**config.mk**
```make
export PLATFORM = asap7
export DESIGN_NAME = gdi_gate_tester
export DESIGN_NICKNAME = d
export VERILOG_FILES = /design/src/rtl/gdi_gate_tester.sv
export SDC_FILE = /design/constraint.sdc
export NUM_CORES = 1
export LEC_CHECK = 0
export BUFFER_PORTS_ARGS = -buffer_cell BUFx2_ASAP7_75t_R
export CAP_MARGIN = 20
export CORE_MARGIN = 1.5
export CORE_UTILIZATION = 35
export CORNER = WC
export DETAILED_ROUTE_END_ITERATION = 12
export GPL_ROUTABILITY_DRIVEN = 0
export PLACE_DENSITY = 0.63
export SLEW_MARGIN = 20
export SYNTH_ARGS = -nofsm -noshare
export SYNTH_HDL_FRONTEND = slang
export SYNTH_SLANG_ARGS = --single-unit
export TNS_END_PERCENT = 100
```
**constraint.sdc**
```tcl
# times in ps, capacitances in fF
create_clock -name clk -period 1230 [get_ports clk]
set_input_delay 246 -clock clk [delete_from_list [all_inputs] [get_ports clk]]
set_output_delay 246 -clock clk [all_outputs]
set_load 1 [all_outputs]
```
**src/rtl/gdi_gate_tester.sv**
```systemverilog
// Go/no-go tester for the GDI basic-gate layer: walks the four {a,b} vectors,
// samples the seven gate responses after a settle delay and accumulates error statistics.
module gdi_gate_tester #(
    parameter int SETTLE_CYCLES = 2
) (
    input  logic       clk,
    input  logic       rst_n,
    input  logic       start,
    input  logic [6:0] gate_out,
    output logic       a,
    output logic       b,
    output logic       busy,
    output logic       done,
    output logic       pass,
    output logic [4:0] err_count,
    output logic [6:0] err_mask,
    output logic [2:0] first_fail_gate,
    output logic [1:0] first_fail_vec
);

    typedef enum logic [1:0] {
        IDLE   = 2'd0,
        SETTLE = 2'd1,
        SAMPLE = 2'd2,
        DONE   = 2'd3
    } state_t;

    localparam logic [3:0] SETTLE_LOAD = 4'(SETTLE_CYCLES - 1);

    state_t     state;
    logic [3:0] settle_cnt;
    logic [1:0] vec;

    logic [6:0] expected;
    logic [6:0] mism;
    logic [2:0] mism_cnt;
    logic [4:0] err_sum;
    logic [2:0] mism_low;

    // The stimulus pins come straight from the vector register, so they are
    // registered and hold 1/1 in DONE once the last vector has been applied.
    assign a = vec[1];
    assign b = vec[0];

    // Gate bit order: and, or, inv(a), nand, nor, xor, xnor.
    always_comb begin
        expected = {~(vec[1] ^ vec[0]),
                    vec[1] ^ vec[0],
                    ~(vec[1] | vec[0]),
                    ~(vec[1] & vec[0]),
                    ~vec[1],
                    vec[1] | vec[0],
                    vec[1] & vec[0]};
        mism = gate_out ^ expected;
    end

    always_comb begin
        mism_cnt = 3'd0;
        for (int i = 0; i < 7; i++) begin
            mism_cnt = mism_cnt + 3'(mism[i]);
        end
        err_sum = err_count + 5'(mism_cnt);
    end

    // Scan from the top so the lowest set index wins.
    always_comb begin
        mism_low = 3'd0;
        for (int i = 6; i >= 0; i--) begin
            if (mism[i]) begin
                mism_low = 3'(i);
            end
        end
    end

    always_ff @(posedge clk) begin
        if (!rst_n) begin
            state           <= IDLE;
            settle_cnt      <= 4'd0;
            vec             <= 2'd0;
            busy            <= 1'b0;
            done            <= 1'b0;
            pass            <= 1'b0;
            err_count       <= 5'd0;
            err_mask        <= 7'd0;
            first_fail_gate <= 3'd0;
            first_fail_vec  <= 2'd0;
        end else begin
            case (state)
                IDLE, DONE: begin
                    if (start) begin
                        state           <= SETTLE;
                        settle_cnt      <= SETTLE_LOAD;
                        vec             <= 2'd0;
                        busy            <= 1'b1;
                        done            <= 1'b0;
                        pass            <= 1'b0;
                        err_count       <= 5'd0;
                        err_mask        <= 7'd0;
                        first_fail_gate <= 3'd0;
                        first_fail_vec  <= 2'd0;
                    end
                end
                SETTLE: begin
                    if (settle_cnt == 4'd0) begin
                        state <= SAMPLE;
                    end else begin
                        settle_cnt <= settle_cnt - 4'd1;
                    end
                end
                SAMPLE: begin
                    err_count <= err_sum;
                    err_mask  <= err_mask | mism;
                    // Only the very first failing sample records its location.
                    if ((mism != 7'd0) && (err_mask == 7'd0)) begin
                        first_fail_gate <= mism_low;
                        first_fail_vec  <= vec;
                    end
                    if (vec != 2'd3) begin
                        vec        <= vec + 2'd1;
                        settle_cnt <= SETTLE_LOAD;
                        state      <= SETTLE;
                    end else begin
                        state <= DONE;
                        busy  <= 1'b0;
                        done  <= 1'b1;
                        pass  <= (err_sum == 5'd0);
                    end
                end
                default: state <= IDLE;
            endcase
        end
    end

endmodule
```
**asap7_excerpts/config.mk**
```make
# Some lines of asap7/config.mk
# A value set with ?= is a default, which the design's own settings replace.
export DONT_USE_CELLS          = *x1p*_ASAP7* *xp*_ASAP7*
export DONT_USE_CELLS          += SDF* ICG*
export MIN_ROUTING_LAYER       ?= M2
export MIN_CLK_ROUTING_LAYER   ?= M4
export MAX_ROUTING_LAYER       ?= M7
```
**asap7_excerpts/tech.lef**
```lef
# Some lines of asap7/lef/asap7_tech_1x_201209.lef
LAYER M2
  TYPE ROUTING ;
  DIRECTION HORIZONTAL ;
  WIDTH 0.018 ;
  PITCH 0.045 0.036 ;
END M2
LAYER M3
  TYPE ROUTING ;
  DIRECTION VERTICAL ;
  PITCH 0.036 ;
  WIDTH 0.018 ;
END M3
LAYER M4
  TYPE ROUTING ;
  DIRECTION HORIZONTAL ;
  PITCH 0.048 ;
  WIDTH 0.024 ;
END M4
LAYER M5
  TYPE ROUTING ;
  DIRECTION VERTICAL ;
  PITCH 0.048 ;
  WIDTH 0.024 ;
END M5
LAYER M6
  TYPE ROUTING ;
  DIRECTION HORIZONTAL ;
  PITCH 0.064 ;
  WIDTH 0.032 ;
END M6
LAYER M7
  TYPE ROUTING ;
  DIRECTION VERTICAL ;
  PITCH 0.064 ;
  WIDTH 0.032 ;
  TYPE ROUTING ;
  DIRECTION VERTICAL ;
END M7
# Some lines of asap7/lef/asap7sc7p5t_28_R_1x_220121a.lef
SITE asap7sc7p5t
  CLASS CORE ;
  SIZE 0.054 BY 0.270 ;
END asap7sc7p5t
```
**asap7_excerpts/setRC.tcl**
```tcl
# Some lines of asap7/setRC.tcl
# kohm/um and fF/um, for estimates until the routed wires are extracted.
set_layer_rc -layer M2 -resistance 4.62311E-02 -capacitance 1.84542E-01
set_layer_rc -layer M3 -resistance 3.63251E-02 -capacitance 1.53955E-01
set_layer_rc -layer M4 -resistance 2.03083E-02 -capacitance 1.89434E-01
set_layer_rc -layer M5 -resistance 1.93005E-02 -capacitance 1.71593E-01
set_layer_rc -layer M6 -resistance 1.18619E-02 -capacitance 1.76146E-01
set_layer_rc -layer M7 -resistance 1.25311E-02 -capacitance 1.47030E-01
set_wire_rc -signal -resistance 3.23151E-02 -capacitance 1.73323E-01
set_wire_rc -clock -resistance 5.13971E-02 -capacitance 1.44549E-01
```
**asap7_excerpts/cells.lib**
```liberty
/* An excerpt, not the whole library; the values are those that the flow read. Cells: for some kinds
   of gate, the type with the most total area after synthesis of the first run. It also covers part
   of the worst setup path after synthesis of the first run. Some of that path's arcs have their
   delay table, with only the index points near the path's slews and loads. Where several tables fit
   an arc's edges, the slowest sets its delay; tables that set no delay on this path are left out.
   Units and nominal conditions, the same in each file, are given once. Everything else is left out.
   */
/* asap7/lib/NLDM/asap7sc7p5t_AO_RVT_SS_nldm_211120.lib.gz */
library (asap7sc7p5t_AO_RVT_SS_nldm_211120) {
  delay_model : table_lookup;
  capacitive_load_unit (1,ff);
  leakage_power_unit : "1pW";
  time_unit : "1ps";
  voltage_unit : "1V";
  input_threshold_pct_fall : 50;
  input_threshold_pct_rise : 50;
  nom_temperature : 100;
  nom_voltage : 0.63;
  output_threshold_pct_fall : 50;
  output_threshold_pct_rise : 50;
  slew_lower_threshold_pct_fall : 10;
  slew_lower_threshold_pct_rise : 10;
  slew_upper_threshold_pct_fall : 90;
  slew_upper_threshold_pct_rise : 90;
  operating_conditions (PVT_0P63V_100C) {
    process : 1;
    temperature : 100;
    voltage : 0.63;
  }
  lu_table_template (delay_template_7x7_x1) {
    variable_1 : input_net_transition;
    variable_2 : total_output_net_capacitance;
  }
  cell (AO21x2_ASAP7_75t_R) {
    area : 0.10206;
    pin (Y) {
      direction : output;
      function : "(A1 * A2) + (B)";
      timing () {
        related_pin : "A2";
        timing_sense : positive_unate;
        timing_type : combinational;
        cell_rise (delay_template_7x7_x1) {
          index_1 ("20, 40");
          index_2 ("1.44, 2.88");
          values ( \
            "34.1196, 39.844", \
            "40.4318, 46.1308" \
          );
        }
      }
    }
    pin (A1) {
      direction : input;
      capacitance : 0.514953;
    }
    pin (A2) {
      direction : input;
      capacitance : 0.529686;
    }
    pin (B) {
      direction : input;
      capacitance : 0.530288;
    }
  }
}
/* asap7/lib/NLDM/asap7sc7p5t_INVBUF_RVT_SS_nldm_220122.lib.gz */
library (asap7sc7p5t_INVBUF_RVT_SS_nldm_211120) {
  lu_table_template (delay_template_7x7_x1) {
    variable_1 : input_net_transition;
    variable_2 : total_output_net_capacitance;
  }
  cell (INVx1_ASAP7_75t_R) {
    area : 0.04374;
    leakage_power () {
      value : 707.158;
    }
    pin (Y) {
      direction : output;
      function : "!A";
      timing () {
        related_pin : "A";
        timing_sense : negative_unate;
        timing_type : combinational;
        cell_fall (delay_template_7x7_x1) {
          index_1 ("5, 10, 20, 40, 80, 160, 320");
          index_2 ("0.72, 1.44, 2.88, 5.76");
          values ( \
            "8.10077, 11.6397, 18.61, 32.5206", \
            "10.0385, 13.475, 20.5114, 34.4091", \
            "13.3213, 17.2632, 24.2587, 38.2193", \
            "17.9629, 23.5335, 31.9242, 45.8725", \
            "24.2246, 32.2549, 44.0278, 61.344", \
            "32.7812, 43.8698, 60.0924, 84.6722", \
            "43.8774, 59.4999, 82.2933, 116.631" \
          );
        }
      }
    }
    pin (A) {
      direction : input;
      capacitance : 0.578766;
    }
  }
}
/* asap7/lib/NLDM/asap7sc7p5t_SEQ_RVT_SS_nldm_220123.lib */
library (asap7sc7p5t_SEQ_RVT_SS_nldm_220123) {
  cell (DFFHQNx1_ASAP7_75t_R) {
    area : 0.2916;
    leakage_power () {
      value : 3148.24;
    }
    pin (QN) {
      direction : output;
      function : "IQN";
    }
    pin (CLK) {
      direction : input;
      capacitance : 0.446638;
    }
    pin (D) {
      direction : input;
      capacitance : 0.524726;
    }
    ff (IQN,IQNN) {
      clocked_on : "CLK";
      next_state : "!D";
    }
  }
}
/* asap7/lib/NLDM/asap7sc7p5t_SIMPLE_RVT_SS_nldm_211120.lib.gz */
library (asap7sc7p5t_SIMPLE_RVT_SS_nldm_211120) {
  lu_table_template (delay_template_7x7_x1) {
    variable_1 : input_net_transition;
    variable_2 : total_output_net_capacitance;
  }
  cell (AND3x1_ASAP7_75t_R) {
    area : 0.08748;
    leakage_power () {
      value : 1507.8;
    }
    pin (Y) {
      direction : output;
      function : "(A * B * C)";
    }
    pin (A) {
      direction : input;
      capacitance : 0.548668;
    }
    pin (B) {
      direction : input;
      capacitance : 0.511133;
    }
    pin (C) {
      direction : input;
      capacitance : 0.510343;
    }
  }
  cell (AND4x1_ASAP7_75t_R) {
    area : 0.10206;
    pin (Y) {
      direction : output;
      function : "(A * B * C * D)";
      timing () {
        related_pin : "C";
        timing_sense : positive_unate;
        timing_type : combinational;
        cell_rise (delay_template_7x7_x1) {
          index_1 ("5, 10, 20");
          index_2 ("0.72, 1.44");
          values ( \
            "42.6925, 49.1964", \
            "43.8731, 50.4085", \
            "45.9436, 52.4657" \
          );
        }
      }
    }
    pin (A) {
      direction : input;
      capacitance : 0.553061;
    }
    pin (B) {
      direction : input;
      capacitance : 0.510941;
    }
    pin (C) {
      direction : input;
      capacitance : 0.507309;
    }
    pin (D) {
      direction : input;
      capacitance : 0.526481;
    }
  }
  cell (FAx1_ASAP7_75t_R) {
    area : 0.20412;
    pin (CON) {
      direction : output;
      function : "(!A * !B) + (!A * !CI) + (!B * !CI)";
    }
    pin (SN) {
      direction : output;
      function : "(A * B * !CI) + (A * !B * CI) + (!A * B * CI) + (!A * !B * !CI)";
      timing () {
        related_pin : "CON";
        timing_sense : negative_unate;
        timing_type : combinational_fall;
        when : "(A * B * !CI)";
        cell_fall (delay_template_7x7_x1) {
          index_1 ("160, 320");
          index_2 ("0.72, 1.44");
          values ( \
            "42.3928, 54.2927", \
            "56.4104, 72.7694" \
          );
        }
      }
    }
    pin (A) {
      direction : input;
      capacitance : 1.68142;
    }
    pin (B) {
      direction : input;
      capacitance : 1.83977;
    }
    pin (CI) {
      direction : input;
      capacitance : 1.3961;
    }
  }
  cell (OR2x2_ASAP7_75t_R) {
    area : 0.08748;
    pin (Y) {
      direction : output;
      function : "(A) + (B)";
      timing () {
        related_pin : "B";
        timing_sense : positive_unate;
        timing_type : combinational;
        cell_fall (delay_template_7x7_x1) {
          index_1 ("10, 20, 40");
          index_2 ("1.44, 2.88, 5.76");
          values ( \
            "35.9717, 41.1937, 49.8034", \
            "38.7949, 44.0292, 52.6406", \
            "45.0362, 50.2291, 58.7949" \
          );
        }
      }
    }
    pin (A) {
      direction : input;
      capacitance : 0.473034;
    }
    pin (B) {
      direction : input;
      capacitance : 0.486821;
    }
  }
  cell (XNOR2x2_ASAP7_75t_R) {
    area : 0.16038;
    leakage_power () {
      value : 3279.96;
    }
    pin (Y) {
      direction : output;
      function : "(A * B) + (!A * !B)";
      timing () {
        related_pin : "B";
        timing_sense : negative_unate;
        timing_type : combinational;
        when : "!A";
        cell_rise (delay_template_7x7_x1) {
          index_1 ("20, 40, 80");
          index_2 ("1.44, 2.88");
          values ( \
            "46.7809, 52.0103", \
            "52.4053, 57.6436", \
            "60.2124, 65.4359" \
          );
        }
      }
    }
    pin (A) {
      direction : input;
      capacitance : 0.902191;
    }
    pin (B) {
      direction : input;
      capacitance : 0.858791;
    }
  }
}
```
**Yosys cells after proc, flatten, opt, wreduce, memory -nomap -nowiden**

Index checks and enable logic that the tools add are counted.

- Add/sub/neg operators: 9
- Equal/unequal tests: 10
- Multiplexer cells: 35
- Bitwise logic cells: 9
- Reduce and logical (&&, ||, !) cells: 14

Operators by type and width:

| kind | number |
|---|---|
| 3-bit two-way mux | 9 |
| 2-bit inequality test (second input constant) | 7 |
| 7-bit one-hot mux with 2 select lines | 1 |
| 3-bit by 1-bit adder with 3-bit output | 4 |
| 2-bit two-way mux | 6 |
| 4-bit two-way mux | 3 |
| 4-bit one-hot mux with 3 select lines | 1 |
| 3-bit AND reduction | 4 |
| 5-bit one-hot mux with 2 select lines | 1 |
| 2-bit one-hot mux with 2 select lines | 2 |
| 7-bit logical NOT | 1 |
| 7-bit two-way mux | 1 |
| 7-bit bitwise OR | 1 |
| 7-bit nonzero test | 1 |
| 7-bit XOR | 1 |
| 1-bit one-hot mux with 2 select lines | 3 |
| 2-bit one-hot mux with 3 select lines | 1 |
| 3-bit one-hot mux with 2 select lines | 1 |
| 5-bit by 3-bit adder with 5-bit output | 1 |
| 5-bit logical NOT | 1 |
| 1-bit two-way mux | 5 |
| 5-bit two-way mux | 1 |
| 2-bit == test (second input constant) | 2 |
| 4-bit logical NOT | 1 |
| other kinds (14) | 18 |

- Flip-flop bits (word level): 28
- Input port bits: 10
- Output and inout bits: 22

**Logic depth before layout (Yosys ltp)**

Gate-level depths: netlist of the first run.

- Depth after elaboration: 13
- Gate-level depth with buffers: 19

**Worst setup path after synthesis of the first run**

No wires, ideal clock.

- Path kind: input-to-reg
- From: input gate_out[0]
- To: register pass
- Library setup time: 28.1 ps
- Data arrival time: 1031.3 ps
- Required time: 1201.9 ps
- Slack: 170.6 ps
- Stages on the path: 17
- Path through: XNOR2x2 > INVx1 > FAx1 > INVx1 > FAx1 > INVx1 > FAx1 > INVx1 > AND2x2 > INVx1 > FAx1 > INVx1 > MAJx2 > OR2x2 > XNOR2x2 > AND4x1 > AO21x2

- Cells in the longest elaborated chain, start to end: 11

Ends and longest elaborated chain:

| element | line | source |
|---|---|---|
| start, declared | 9 | `input logic [6:0] gate_out,` |
| 7-bit XOR | 54 | `mism = gate_out ^ expected;` |
| 1-bit by 1-bit adder with 2-bit output | 60 | `mism_cnt = mism_cnt + 3'(mism[i]);` |
| 2-bit by 1-bit adder with 3-bit output | 60 |  |
| 3-bit by 1-bit adder with 3-bit output (4 in series) | 60 |  |
| 5-bit by 3-bit adder with 5-bit output | 62 | `err_sum = err_count + 5'(mism_cnt);` |
| 5-bit logical NOT | 126 | `pass <= (err_sum == 5'd0);` |
| 1-bit two-way mux | 118 | `if (vec != 2'd3) begin` |
| 1-bit one-hot mux with 2 select lines | 88 | `case (state)` |
| end signal, assigned | 126 |  |
| end, declared | 14 | `output logic pass,` |

No other way between the ends. The select of a mux whose other input is x is not followed.
A chain may end at the register's enable or synchronous reset.

**Final worst setup path of the first run**

- From: input gate_out[2]
- To: register pass

- Cells in the longest elaborated chain, start to end: 10

Ends and longest elaborated chain:

| element | line |
|---|---|
| 7-bit XOR | 54 |
| 2-bit by 1-bit adder with 3-bit output | 60 |
| 3-bit by 1-bit adder with 3-bit output (4 in series) | 60 |
| 5-bit by 3-bit adder with 5-bit output | 62 |
| 5-bit logical NOT | 126 |
| 1-bit two-way mux | 118 |
| 1-bit one-hot mux with 2 select lines | 88 |

No other way between the ends. The select of a mux whose other input is x is not followed.

**Cells and area after synthesis of the first run, for the excerpt's cell types**

Cells by type:

| cell | number | area (sq um) |
|---|---|---|
| DFFHQNx1 | 28 | 8.165 |
| XNOR2x2 | 12 | 1.925 |
| INVx1 | 39 | 1.706 |
| AND3x1 | 15 | 1.312 |
| FAx1 | 4 | 0.816 |
| AO21x2 | 4 | 0.408 |
| AND4x1 | 3 | 0.306 |
| OR2x2 | 3 | 0.262 |
| types not in the excerpt (37) | 141 | 15.309 |
| all cells | 249 | 30.210 |

**Worst setup path after synthesis of the first run, arc by arc**

No wires, ideal clock.

- Path kind: input-to-reg
- Input arrival: 246.0 ps

Arcs:

| cell | pins | edges | input transition (ps) | load (fF) | arc delay (ps) |
|---|---|---|---|---|---|
| XNOR2x2 | A to Y | rise to fall | 0.0 | 2.09 | 51.5 |
| INVx1 | A to Y | fall to rise | 22.2 | 1.84 | 23.4 |
| FAx1 | B to SN | rise to fall | 31.9 | 0.58 | 59.9 |
| INVx1 | A to Y | fall to rise | 38.8 | 1.68 | 28.1 |
| FAx1 | A to CON | rise to fall | 34.0 | 4.27 | 60.7 |
| FAx1 | CON to SN | fall to rise | 101.6 | 0.58 | 36.8 |
| INVx1 | A to Y | rise to fall | 53.5 | 1.68 | 28.0 |
| FAx1 | A to CON | fall to rise | 29.6 | 4.82 | 88.9 |
| FAx1 | CON to SN | rise to fall | 165.0 | 0.58 | 40.5 |
| INVx1 | A to Y | fall to rise | 52.0 | 1.86 | 32.9 |
| AND2x2 | A to Y | rise to rise | 40.0 | 1.56 | 37.7 |
| INVx1 | A to Y | rise to fall | 19.8 | 1.68 | 18.3 |
| FAx1 | A to CON | fall to rise | 21.1 | 1.48 | 43.9 |
| INVx1 | A to Y | rise to fall | 92.3 | 1.05 | 29.4 |
| MAJx2 | B to Y | fall to fall | 31.7 | 0.49 | 47.3 |
| OR2x2 | B to Y | fall to fall | 15.7 | 2.21 | 40.4 |
| XNOR2x2 | B to Y | fall to rise | 21.7 | 0.51 | 43.9 |
| AND4x1 | C to Y | rise to rise | 13.9 | 0.53 | 43.0 |
| AO21x2 | A2 to Y | rise to rise | 20.7 | 0.52 | 30.7 |

- Data arrival time: 1031.3 ps
- Required time: 1201.9 ps
- Slack: 170.6 ps

==> flow_summary_export.csv, run 1 <==
group,metric,value,unit
worst_setup_path,timing.critical_path.from_type,"input port",
sta,final_period_minus_worst_setup_slack,1118,ps
detailed_routing,drtPass1Iterations,3,
run,drv.max_cap_violation_count,0,
clock_network,clock_transition_at_the_registers_of_the_reported_paths,77,ps
final_layout,layout-drive-gt1-share,39.13,%
worst_hold_path,hold_path_end,"err_count[3]",
final_layout,layout.cells.non_filler,342,
worst_setup_path,critical_path.endpoint_type,"register",
clock_network,ctsLongestPathBuffers,2,
floorplan,chip_height,12.29,um
sta,worst-slew-pin-transition,213.5,ps
worst_setup_path,reg2reg_setup_slack,140,ps
final_layout,num_antenna_cells,0,
worst_setup_path,worstSetupPathDepth,18,
place,post_dp_cell_area,33.24,sq um
place,dp.cells,338,
logic_synthesis,ys_seq_area_share,27.03,%
final_layout,syn2layout_area_growth,11.00,%
clock_network,clk_root_buffer_cell,"BUFx2",
worst_setup_path,worst_r2r_startpoint,"vec[1]",
final_layout,fillerInstances,431,
detailed_routing,num_vias,2094,
grt,grt_overflow_total,0,
detailed_routing,routed_wirelength,554,um
power_and_ir_drop,vdd_ir_drop_max,0.5960,mV
clock_network,ctsHtreeMaxLevel,1,
worst_setup_path,critPathSlowestCell,"FAx1",
run_status,outcome,"completed",
clock_network,clk_latency,79,ps
floorplan,floorplan.initialDensity,36.72,%
worst_setup_path,crit_path_leading_delay_family,"adder cells",
worst_setup_path,path_class,"input port to register",
sta,fmax,0.8947,GHz
detailed_routing,drc_errors,0,
logic_synthesis,yosys-top-cells-area,"DFFHQNx1 (27%), XNOR2x2 (6.4%), INVx1 (5.6%)",
grt,grt_start_max_net_pins,28,
grt,grt_use_total,4.626,%
clock_network,holdBufCountCts,0,
logic_synthesis,synth_cell_types,45,
power_and_ir_drop,power.static_leakage,422.3,nW
grt,grt_pass1_wl,937,um
floorplan,fp-row-count,33,
worst_setup_path,delay_contributed_by_the_slowest_stage_of_the_critical_path,153,ps
power_and_ir_drop,powerDensity,2297,mW/mm^2
worst_setup_path,worst-path-buf-inv,7,
final_layout,final_nets,291,
worst_setup_path,timing.critical_path.cells,"BUFx2 -> XNOR2x2 -> INVx1 -> FAx1 -> INVx1 -> FAx1 -> INVx1 -> FAx1 -> INVx1 -> AND2x2 -> INVx1 -> FAx1 -> INVx1 -> MAJx2 -> OR2x2 -> XNOR2x2 -> AND4x1 -> AO21x2",
place,hpwl,454.2,um
sta,unrepaired_setup_endpoints_after_global_routing,"false",
worst_hold_path,hold_path_depth,2,
floorplan,core_area,82.27,sq um
detailed_routing,routed_wire_length_per_instance,1.620,um
worst_setup_path,critPathArrivalTime,1178,ps
clock_network,ctsResizeCount,0,
logic_synthesis,synthesized_instance_count,249,
logic_synthesis,postSynthAreaPerCell,0.1213,sq um
detailed_routing,antenna_left,0,
logic_synthesis,yosysWarningCount,1,
final_layout,leading_cell_types_in_the_layout_fill_and_taps_excluded,"INVx1 (39), BUFx2 (37), DFFHQNx1 (28)",
worst_setup_path,timing.critical_path.required,1290,ps
floorplan,die_w,12.29,um
detailed_routing,viasPerCell,6.123,
sta,fin_crit_sh,90.87,%
place,buffer_ports.inserted,31,
worst_hold_path,min-delay-path-class,"register to register",
logic_synthesis,synth-seq-cells,28,
sta,tns,0,ps
worst_setup_path,rr_endpoint,"pass",
logic_synthesis,yosys.area.top_type,"DFFHQNx1",
power_and_ir_drop,power.total,0.07703,mW
worst_setup_path,worst_r2r_path_depth,18,
grt,first_global_vias,1985,
sta,timing.max_slew.rel_slack,33.27,%
clock_network,cts.sink_count,28,
sta,finalClockSkew,9.852,ps
clock_network,cts.repair_timing.setup_buffer_count,0,
logic_synthesis,syn-num-nets,263,
sta,timing.final.hold_violations,0,
floorplan,die-area,151.0,sq um
floorplan,io_pins,32,
worst_hold_path,hold_path_startpoint,"err_count[3]",
sta,setup-violations-final,0,
final_layout,layout_commonest_cell,"INVx1",
detailed_routing,detail_route.iter0.violations,40,
logic_synthesis,synth_top_area_share,27.03,%
worst_setup_path,critical_path.most_common_cell,"INVx1",
clock_network,cts_tree,"done",
sta,slew_viol_final,0,
clock_network,cts-buffers-inserted,3,
worst_setup_path,critPathMaxFanout,7,
final_layout,post-route-cell-area,33.53,sq um
sta,hold_ws,98.49,ps
logic_synthesis,synth_area,30.21,sq um
-- synth_stat cells (all sizes together) --
| cell | number |
|---|---|
| AND2 | 15 |
| AND3 | 15 |
| AND4 | 3 |
| AND5 | 1 |
| AO21 | 19 |
| AO22 | 1 |
| AO221 | 1 |
| AO31 | 1 |
| AO32 | 2 |
| AOI21 | 4 |
| AOI211 | 1 |
| AOI22 | 1 |
| BUF | 11 |
| DFFHQN | 28 |
| FA | 4 |
| INV | 43 |
| MAJ | 3 |
| NAND2 | 15 |
| NAND3 | 2 |
| NOR2 | 10 |
| NOR3 | 3 |
| OA21 | 12 |
| OA211 | 5 |
| OA22 | 1 |
| OAI21 | 4 |
| OAI22 | 3 |
| OR2 | 3 |
| OR3 | 13 |
| OR4 | 6 |
| OR5 | 1 |
| XNOR2 | 14 |
| XOR2 | 4 |
-- sequential cells by signal (all words and copies together), names as in the netlist --
register / flops
busy: 1
vec: 2
err_mask: 7
first_fail_vec: 2
pass: 1
err_count: 5
settle_cnt: 4
done: 1
state: 2
first_fail_gate: 3
-- stage by stage --
step                      utilization, %  worst slack (ps)
after global routing               40.76             73.88
after floorplan                        -             170.6
after detailed placement           40.40             21.55
after global placement             40.40             30.64
after CTS                          40.76             112.2
final                              40.76             112.2
-- tightest hold or removal path, delay by kind of cell (launching register included) --
family	cells	cell delay, ps
DFF	1	92
and+or+nand+nor	1	30
AOI/OAI and AO/OA	1	12
-- report_power, final --
| part | internal (mW) | switching (mW) | total [mW] |
|---|---|---|---|
| logic | 0.0199 | 0.0213 | 0.0416 |
| registers | 0.0242 | 0.00250 | 0.0267 |
| clock network | 0.00229 | 0.00642 | 0.00872 |
| total | 0.0463 | 0.0303 | 0.0770 |
-- metal layers --
layer	wire length [um]	GRT usage (%)	vias up	share of wire [%]
M1	-	-	869	-
M2	231	10.56	1122	42
M3	274	9.532	85	49
M4	33	1.402	18	6.0
M5	15	0.8170	0	2.7
M6	0	0	0	0
M7	0	0	-	0
-- kinds of logic (layout without fill, tap and decap cells) --
group	Yosys count	in the layout	synth area share (%)
compound gates	55	55	20.22
xor+xnor	18	18	9.653
fa+ha+maj	7	7	4.006
buf+inv	54	81	11.29
flops	28	28	27.03
simple gates	87	87	27.80
-- worst max-delay path by stage --
| stage | startpoint | to | slack (ps) |
|---|---|---|---|
| after floorplan | gate_out[0] | pass | 171 |
| after global placement | gate_out[2] | pass | 31 |
| after detailed placement | gate_out[2] | pass | 22 |
| after CTS | gate_out[2] | pass | 112 |
| after global routing | gate_out[2] | pass | 74 |
| final | gate_out[2] | pass | 112 |
-- final cells by class --
type	count	area (sq um)	area share (%)
clock buffer	3	0.2187	0.6522
clock inverter	1	0.07290	0.2174
inverter	43	2.041	6.087
multi-input combinational	167	18.63	55.57
sequential	28	8.165	24.35
tap	66	1.925	5.739
timing repair buffer	34	2.479	7.391
Power figures use the tool's default switching activity.
==> run 2: changes to the inputs <==
clock period = 1250 ps   (was 1230 ps; I/O delays follow)
==> run 2 against run 1 <==
- largest power group unchanged
- worst hold slack improved by 0.22 ps
- clock power decreased by 0.7%
- clock-buffer cell count unchanged
- sequential cell count unchanged
- sequential share of layout area increased by 0.053 points
- register-to-register slack got worse by 3 ps
- wire length increased by 1.4%
- setup slack got worse by 4.3 ps
- die area unchanged
- via count increased by 1.7%
- critical endpoint unchanged
- clock skew increased by 1.4 ps
==> flow_summary_export.csv, run 2 (synthesis results as in run 1) <==
group,metric,value,unit
sta,timing.final.hold_violations,0,
grt,grt_pass1_wl,929,um
grt,grt_use_total,4.604,%
detailed_routing,wirelength_m2,217,um
worst_setup_path,delay_contributed_by_the_slowest_stage_of_the_critical_path,153,ps
clock_network,ctsHtreeMaxLevel,1,
clock_network,clk_root_buffer_cell,"BUFx2",
final_layout,largest_register_ffs,7,
detailed_routing,routed_wirelength,562,um
worst_setup_path,critical_path.endpoint_type,"register",
run_status,outcome,"completed",
detailed_routing,drc_errors,0,
sta,fin_crit_sh,91.36,%
final_layout,layout.area.seq,8.165,sq um
power_and_ir_drop,power.static_leakage,421.4,nW
worst_setup_path,timing.critical_path.required,1311,ps
detailed_routing,viasPerCell,6.243,
power_and_ir_drop,power.total,0.07526,mW
power_and_ir_drop,power_switching,0.02977,mW
floorplan,die_w,12.29,um
power_and_ir_drop,vdd_ir_drop_max,0.6932,mV
floorplan,chip_height,12.29,um
run,drv.max_cap_violation_count,0,
final_layout,num_antenna_cells,0,
final_layout,syn2layout_area_growth,10.76,%
power_and_ir_drop,switching_part_of_the_total_power,39.56,%
sta,setup-violations-final,0,
power_and_ir_drop,combinational_group_share_of_total_power,53.5,%
floorplan,io_pins,32,
place,placement.setup.worst_slack,14.10,ps
detailed_routing,m4_wirelength,45,um
place,post_dp_cell_area,33.17,sq um
sta,setup_ws,107.9,ps
floorplan,core_area,82.27,sq um
detailed_routing,drtPass1Iterations,2,
clock_network,cts_tree,"done",
final_layout,leading_cell_types_in_the_layout_fill_and_taps_excluded,"INVx1 (39), BUFx2 (36), DFFHQNx1 (28)",
sta,final_period_minus_worst_setup_slack,1142,ps
worst_hold_path,min-delay-path-class,"register to register",
clock_network,cts.repair_timing.setup_buffer_count,0,
final_layout,layout_utilization,40.67,%
grt,grt_start_max_net_pins,28,
worst_setup_path,critical_path.most_common_cell,"INVx1",
worst_setup_path,timing.critical_path.from_type,"input port",
power_and_ir_drop,powerDensity,2249,mW/mm^2
clock_network,clk_latency,81,ps
final_layout,layout-drive-gt1-share,38.91,%
clock_network,ctsLongestPathBuffers,2,
final_layout,top_regs,"err_mask x7, err_count x5, settle_cnt x4",
worst_setup_path,critPathMaxFanout,7,
power_and_ir_drop,share_seq_of_total_power,35.0,%
final_layout,area_of_the_multi_input_gates,18.63,sq um
worst_setup_path,path_class,"input port to register",
sta,unrepaired_setup_endpoints_after_global_routing,"false",
sta,slew_viol_final,0,
sta,finalClockSkew,11.28,ps
final_layout,layout_commonest_cell,"INVx1",
grt,grt_overflow_total,0,
floorplan,die-area,151.0,sq um
worst_setup_path,timing.critical_path.cells,"BUFx2 -> XNOR2x2 -> INVx1 -> FAx1 -> INVx1 -> FAx1 -> INVx1 -> FAx1 -> INVx1 -> AND2x2 -> INVx1 -> FAx1 -> INVx1 -> MAJx2 -> OR2x2 -> XNOR2x2 -> AND4x1 -> AO21x2",
worst_setup_path,critPathArrivalTime,1203,ps
detailed_routing,num_vias,2129,
floorplan,floorplan.initialDensity,36.72,%
sta,tns,0,ps
place,hpwl,456.2,um
floorplan,fp-row-count,33,
clock_network,ctsResizeCount,0,
final_layout,fillerInstances,452,
grt,first_global_vias,2021,
clock_network,holdBufCountCts,0,
detailed_routing,m3_length,282,um
final_layout,max_flop_register,"err_mask",
sta,timing.max_slew.rel_slack,33.64,%
final_layout,final_nets,290,
detailed_routing,routed_wire_length_per_instance,1.648,um
power_and_ir_drop,internal_power,0.04506,mW
detailed_routing,antenna_left,0,
clock_network,cts-buffers-inserted,3,
sta,fmax,0.8756,GHz
worst_setup_path,critPathSlowestCell,"FAx1",
place,buffer_ports.inserted,31,
clock_network,clock_transition_at_the_registers_of_the_reported_paths,79,ps
clock_network,cts.sink_count,28,
detailed_routing,detail_route.iter0.violations,23,
sta,worst-slew-pin-transition,212.4,ps
final_layout,post-route-cell-area,33.46,sq um
power_and_ir_drop,clockPowerShare,11.5,%
## run 2: path summary, 6_finish.rpt
check / slack, ps / cells after the start / startpoint / to
max: 108 / 18 / gate_out[2] / pass
min: 99 / 2 / err_count[3] / err_count[3]
max reg2reg: 137 / 18 / vec[1] / pass
min reg2reg: 99 / 2 / err_count[3] / err_count[3]
## run 2: power by group through the flow
stage	logic, mW	clock network (mW)	registers [mW]
detailed placement	0.0403	0	0.0272
finish	0.0403	0.00866	0.0263
CTS	0.0405	0.00899	0.0263
floorplan	0.0379	0	0.0260
global placement	0.0403	0	0.0272
global route	0.0424	0.00949	0.0266
## run 2: cell type report
class,instances,area share (%)
multi-input cells,167,55.69
flip-flops and latches,28,24.40
repair buffers,33,7.190
inverters,43,6.100
well taps,66,5.752
clock buffers,3,0.6536
clock inverters,1,0.2179
## run 2: worst max-delay path: cells and delay by family
| kind | cells | cell delay [ps] |
|---|---|---|
| AND/OR/NAND/NOR | 3 | 125 |
| XOR/XNOR | 2 | 96 |
| AO/OA/AOI/OAI | 1 | 32 |
| buffers and inverters | 7 | 204 |
| adder cells (fa/ha/maj) | 5 | 495 |
## run 2: per-stage QoR
stage / hold WS [ps] / std cells
floorplan: 96.06 / 249
global placement: 101.8 / 337
detailed placement: 101.8 / 337
CTS: 100.5 / 341
global route: 106.0 / 341
finish: 98.71 / 341
## run 2: routing by layer
metal / vias up / GRT usage (%) / part of all wire, %
M7: - / 0 / 0
M6: 0 / 0 / 0
M5: 0 / 0.7625 / 2.8
M4: 18 / 1.534 / 8.0
M3: 102 / 9.774 / 50
M2: 1142 / 10.09 / 39
M1: 867 / - / -
==> run 3: changes to the inputs <==
ABC_AREA = 1   (was default)
CTS_CLUSTER_SIZE = 40   (was default)
==> run 3 against run 2 <==
- clock power rose by 4.0%
- largest power group unchanged
- largest cell class unchanged
- global-route usage fell by 0.084 points
- wire length fell by 5.0%
==> flow_summary_export.csv, run 3 <==
group,metric,value,unit
sta,tns,0,ps
final_layout,syn2layout_area_growth,11.49,%
place,post_dp_cell_area,31.97,sq um
logic_synthesis,synth_ff_type,"DFFHQNx1",
sta,setup-violations-final,0,
logic_synthesis,synth_top_area_share,28.21,%
final_layout,post-route-cell-area,32.27,sq um
worst_setup_path,crit_path_leading_delay_family,"adder cells",
grt,first_global_vias,1832,
logic_synthesis,synth_comb_area_leader,"simple AND/OR/NAND/NOR gates",
final_layout,leading_cell_types_in_the_layout_fill_and_taps_excluded,"INVx1 (47), BUFx2 (35), DFFHQNx1 (28)",
floorplan,die-area,146.2,sq um
worst_setup_path,critical_path.endpoint_type,"register",
detailed_routing,viasPerCell,5.884,
grt,grt_pass1_wl,879,um
place,hpwl,432.2,um
clock_network,ctsLongestPathBuffers,2,
logic_synthesis,postSynthAreaPerCell,0.1176,sq um
sta,fmax,0.9718,GHz
place,buffer_ports.inserted,31,
floorplan,core_area,80.83,sq um
clock_network,holdBufCountCts,0,
worst_setup_path,worst_r2r_startpoint,"vec[1]",
floorplan,io_pins,32,
worst_setup_path,timing.critical_path.from_type,"register",
final_layout,layout.cells.non_filler,335,
worst_setup_path,critPathArrivalTime,1086,ps
sta,timing.max_slew.rel_slack,36.41,%
logic_synthesis,library_cell_with_the_highest_instance_count_after_synthesis,"INVx1",
worst_setup_path,worst-path-buf-inv,4,
logic_synthesis,synthesized_instance_count,246,
detailed_routing,num_vias,1971,
sta,final_period_minus_worst_setup_slack,1029,ps
logic_synthesis,synth-seq-cells,28,
power_and_ir_drop,power.total,0.09615,mW
worst_setup_path,path_class,"register to register",
worst_setup_path,timing.critical_path.required,1307,ps
final_layout,max_flop_register,"err_mask",
logic_synthesis,syn-num-nets,260,
grt,grt_start_max_net_pins,17,
sta,fin_crit_sh,82.32,%
logic_synthesis,synth_cell_types,32,
clock_network,clock_transition_at_the_registers_of_the_reported_paths,85,ps
power_and_ir_drop,power.static_leakage,374.2,nW
final_layout,final_nets,284,
floorplan,chip_height,12.09,um
logic_synthesis,compound_cell_area_share_of_the_yosys_netlist,22.87,%
clock_network,cts.sink_count,28,
logic_synthesis,yosys.area_share.xor_xnor,6.196,%
logic_synthesis,synth_commonest_cells,"INVx1 (47), DFFHQNx1 (28), NAND2x1 (23), AOI21x1 (22), NOR2x1 (19)",
sta,unrepaired_setup_endpoints_after_global_routing,"false",
logic_synthesis,ys_seq_area_share,28.21,%
sta,finalClockSkew,12.67,ps
place,dp.cells,331,
detailed_routing,detail_route.iter0.violations,27,
final_layout,num_antenna_cells,0,
clock_network,cts.repair_timing.setup_buffer_count,0,
worst_hold_path,hold_path_end,"pass",
worst_hold_path,hold_path_depth,2,
floorplan,fp-row-count,33,
clock_network,clk_root_buffer_cell,"BUFx2",
logic_synthesis,yosysWarningCount,1,
grt,grt_overflow_total,0,
clock_network,clk_latency,83,ps
final_layout,layout-drive-gt1-share,29.00,%
detailed_routing,routed_wire_length_per_instance,1.594,um
worst_setup_path,setup.worst_path.start,"vec[1]",
logic_synthesis,yosys-top-cells-area,"DFFHQNx1 (28%), AOI21x1 (8.9%), INVx1 (7.1%)",
final_layout,fillerInstances,443,
detailed_routing,routed_wirelength,534,um
clock_network,cts_tree,"done",
worst_hold_path,min-delay-path-class,"register to register",
detailed_routing,drtPass1Iterations,2,
final_layout,top_regs,"err_mask x7, err_count x5, settle_cnt x4",
worst_setup_path,rr_endpoint,"pass",
logic_synthesis,post_synthesis_adder_cell_area_fraction,2.821,%
worst_setup_path,delay_contributed_by_the_slowest_stage_of_the_critical_path,154,ps
final_layout,largest_register_ffs,7,
worst_setup_path,worstSetupPathDepth,17,
clock_network,ctsResizeCount,0,
worst_setup_path,critPathMaxFanout,7,
logic_synthesis,yosys.area_share.simple,27.86,%
grt,grt_use_total,4.520,%
detailed_routing,antenna_left,0,
worst_hold_path,hold_path_startpoint,"pass",
floorplan,die_w,12.09,um
logic_synthesis,postSynth.asyncResetShare,0,%
sta,worst-slew-pin-transition,203.5,ps
worst_setup_path,critPathSlowestCell,"DFFHQNx1",
clock_network,cts-buffers-inserted,3,
logic_synthesis,synth_area,28.94,sq um
floorplan,floorplan.initialDensity,35.80,%
power_and_ir_drop,vdd_ir_drop_max,0.8254,mV
worst_setup_path,reg2reg_setup_slack,221,ps
sta,timing.final.hold_violations,0,
power_and_ir_drop,powerDensity,2980,mW/mm^2
sta,slew_viol_final,0,
clock_network,ctsHtreeMaxLevel,1,
run_status,outcome,"completed",
worst_setup_path,timing.critical_path.cells,"NOR2x2 -> XNOR2x2 -> INVx1 -> FAx1 -> INVx1 -> FAx1 -> INVx1 -> FAx1 -> AOI21x1 -> INVx1 -> FAx1 -> OR3x1 -> NOR2x1 -> OAI21x1 -> AOI21x1 -> NAND2x1 -> AOI21x1",
final_layout,layout_commonest_cell,"INVx1",
detailed_routing,drc_errors,0,
logic_synthesis,yosys.area.top_type,"DFFHQNx1",
run,drv.max_cap_violation_count,0,
worst_setup_path,worst_r2r_path_depth,17,
[run 3: cell count changes in the layout (fill, tap and decap cells not counted), moves of 7 or more]
| cell | change |
|---|---|
| AOI21x1 | +18 |
| AND3x1 | -10 |
| NOR2x1 | +10 |
| NAND2x1 | +9 |
| OR3x1 | -9 |
| XNOR2x2 | -9 |
| INVx1 | +8 |
| OAI21x1 | +7 |
[run 3: worst register-to-register path: stages, from the launching register on]
cell and delay, ps:
DFFHQNx1 154, NOR2x2 63, XNOR2x2 61, INVx1 25, FAx1 98, INVx1 29
FAx1 74, INVx1 31, FAx1 134, AOI21x1 45, INVx1 38, FAx1 96
OR3x1 56, NOR2x1 22, OAI21x1 21, AOI21x1 23, NAND2x1 17, AOI21x1 17
[run 3: how the worst max path moves through the flow]
stage / slack [ps] / endpoint
after floorplan: 252 / pass
after global placement: 190 / pass
after detailed placement: 172 / pass
after CTS: 225 / pass
after global routing: 185 / pass
final: 221 / pass
[run 3: power breakdown]
| part | leakage [nW] | switching [mW] | internal (mW) |
|---|---|---|---|
| logic | 298 | 0.0365 | 0.0231 |
| registers | 72.7 | 0.00246 | 0.0247 |
| clock network | 3.89 | 0.00674 | 0.00226 |
| total | 374 | 0.0457 | 0.0501 |
[run 3: routing by layer]
layer  up-vias  track usage (%)  wire length (um)
M4          18            1.505                40
M5           0            1.218                19
M7           -                0                 0
M2        1056            10.55               228
M1         803                -                 -
M3          94            8.703               245
M6           0                0                 0
[run 3: cell families (layout without fill, tap and decap cells)]
kind of cell               Yosys count  after routing
and+or+nand+nor                     79             79
buffers and inverters               63             86
AOI/OAI and AO/OA                   61             61
DFF                                 28             28
xor gates and xnor gates            11             11
adders and majority gates            4              4
[run 3: through the flow]
step	hold WS, ps	utilization (%)	setup WS, ps
finish	97.87	39.92	221.0
detailed placement	100.3	39.56	172.4
floorplan	95.78	-	252.0
global route	103.1	39.92	185.5
CTS	98.93	39.92	224.9
global placement	99.06	39.56	189.6
[run 3: area by class of cell]
class / count / area, sq um / share of cell area [%]
clock buffers: 3 / 0.2187 / 0.6778
clock inverters: 1 / 0.07290 / 0.2259
inverters: 50 / 2.260 / 7.004
multi-input cells: 155 / 17.29 / 53.59
flip-flops and latches: 28 / 8.165 / 25.31
well taps: 66 / 1.925 / 5.965
repair buffers: 32 / 2.333 / 7.230
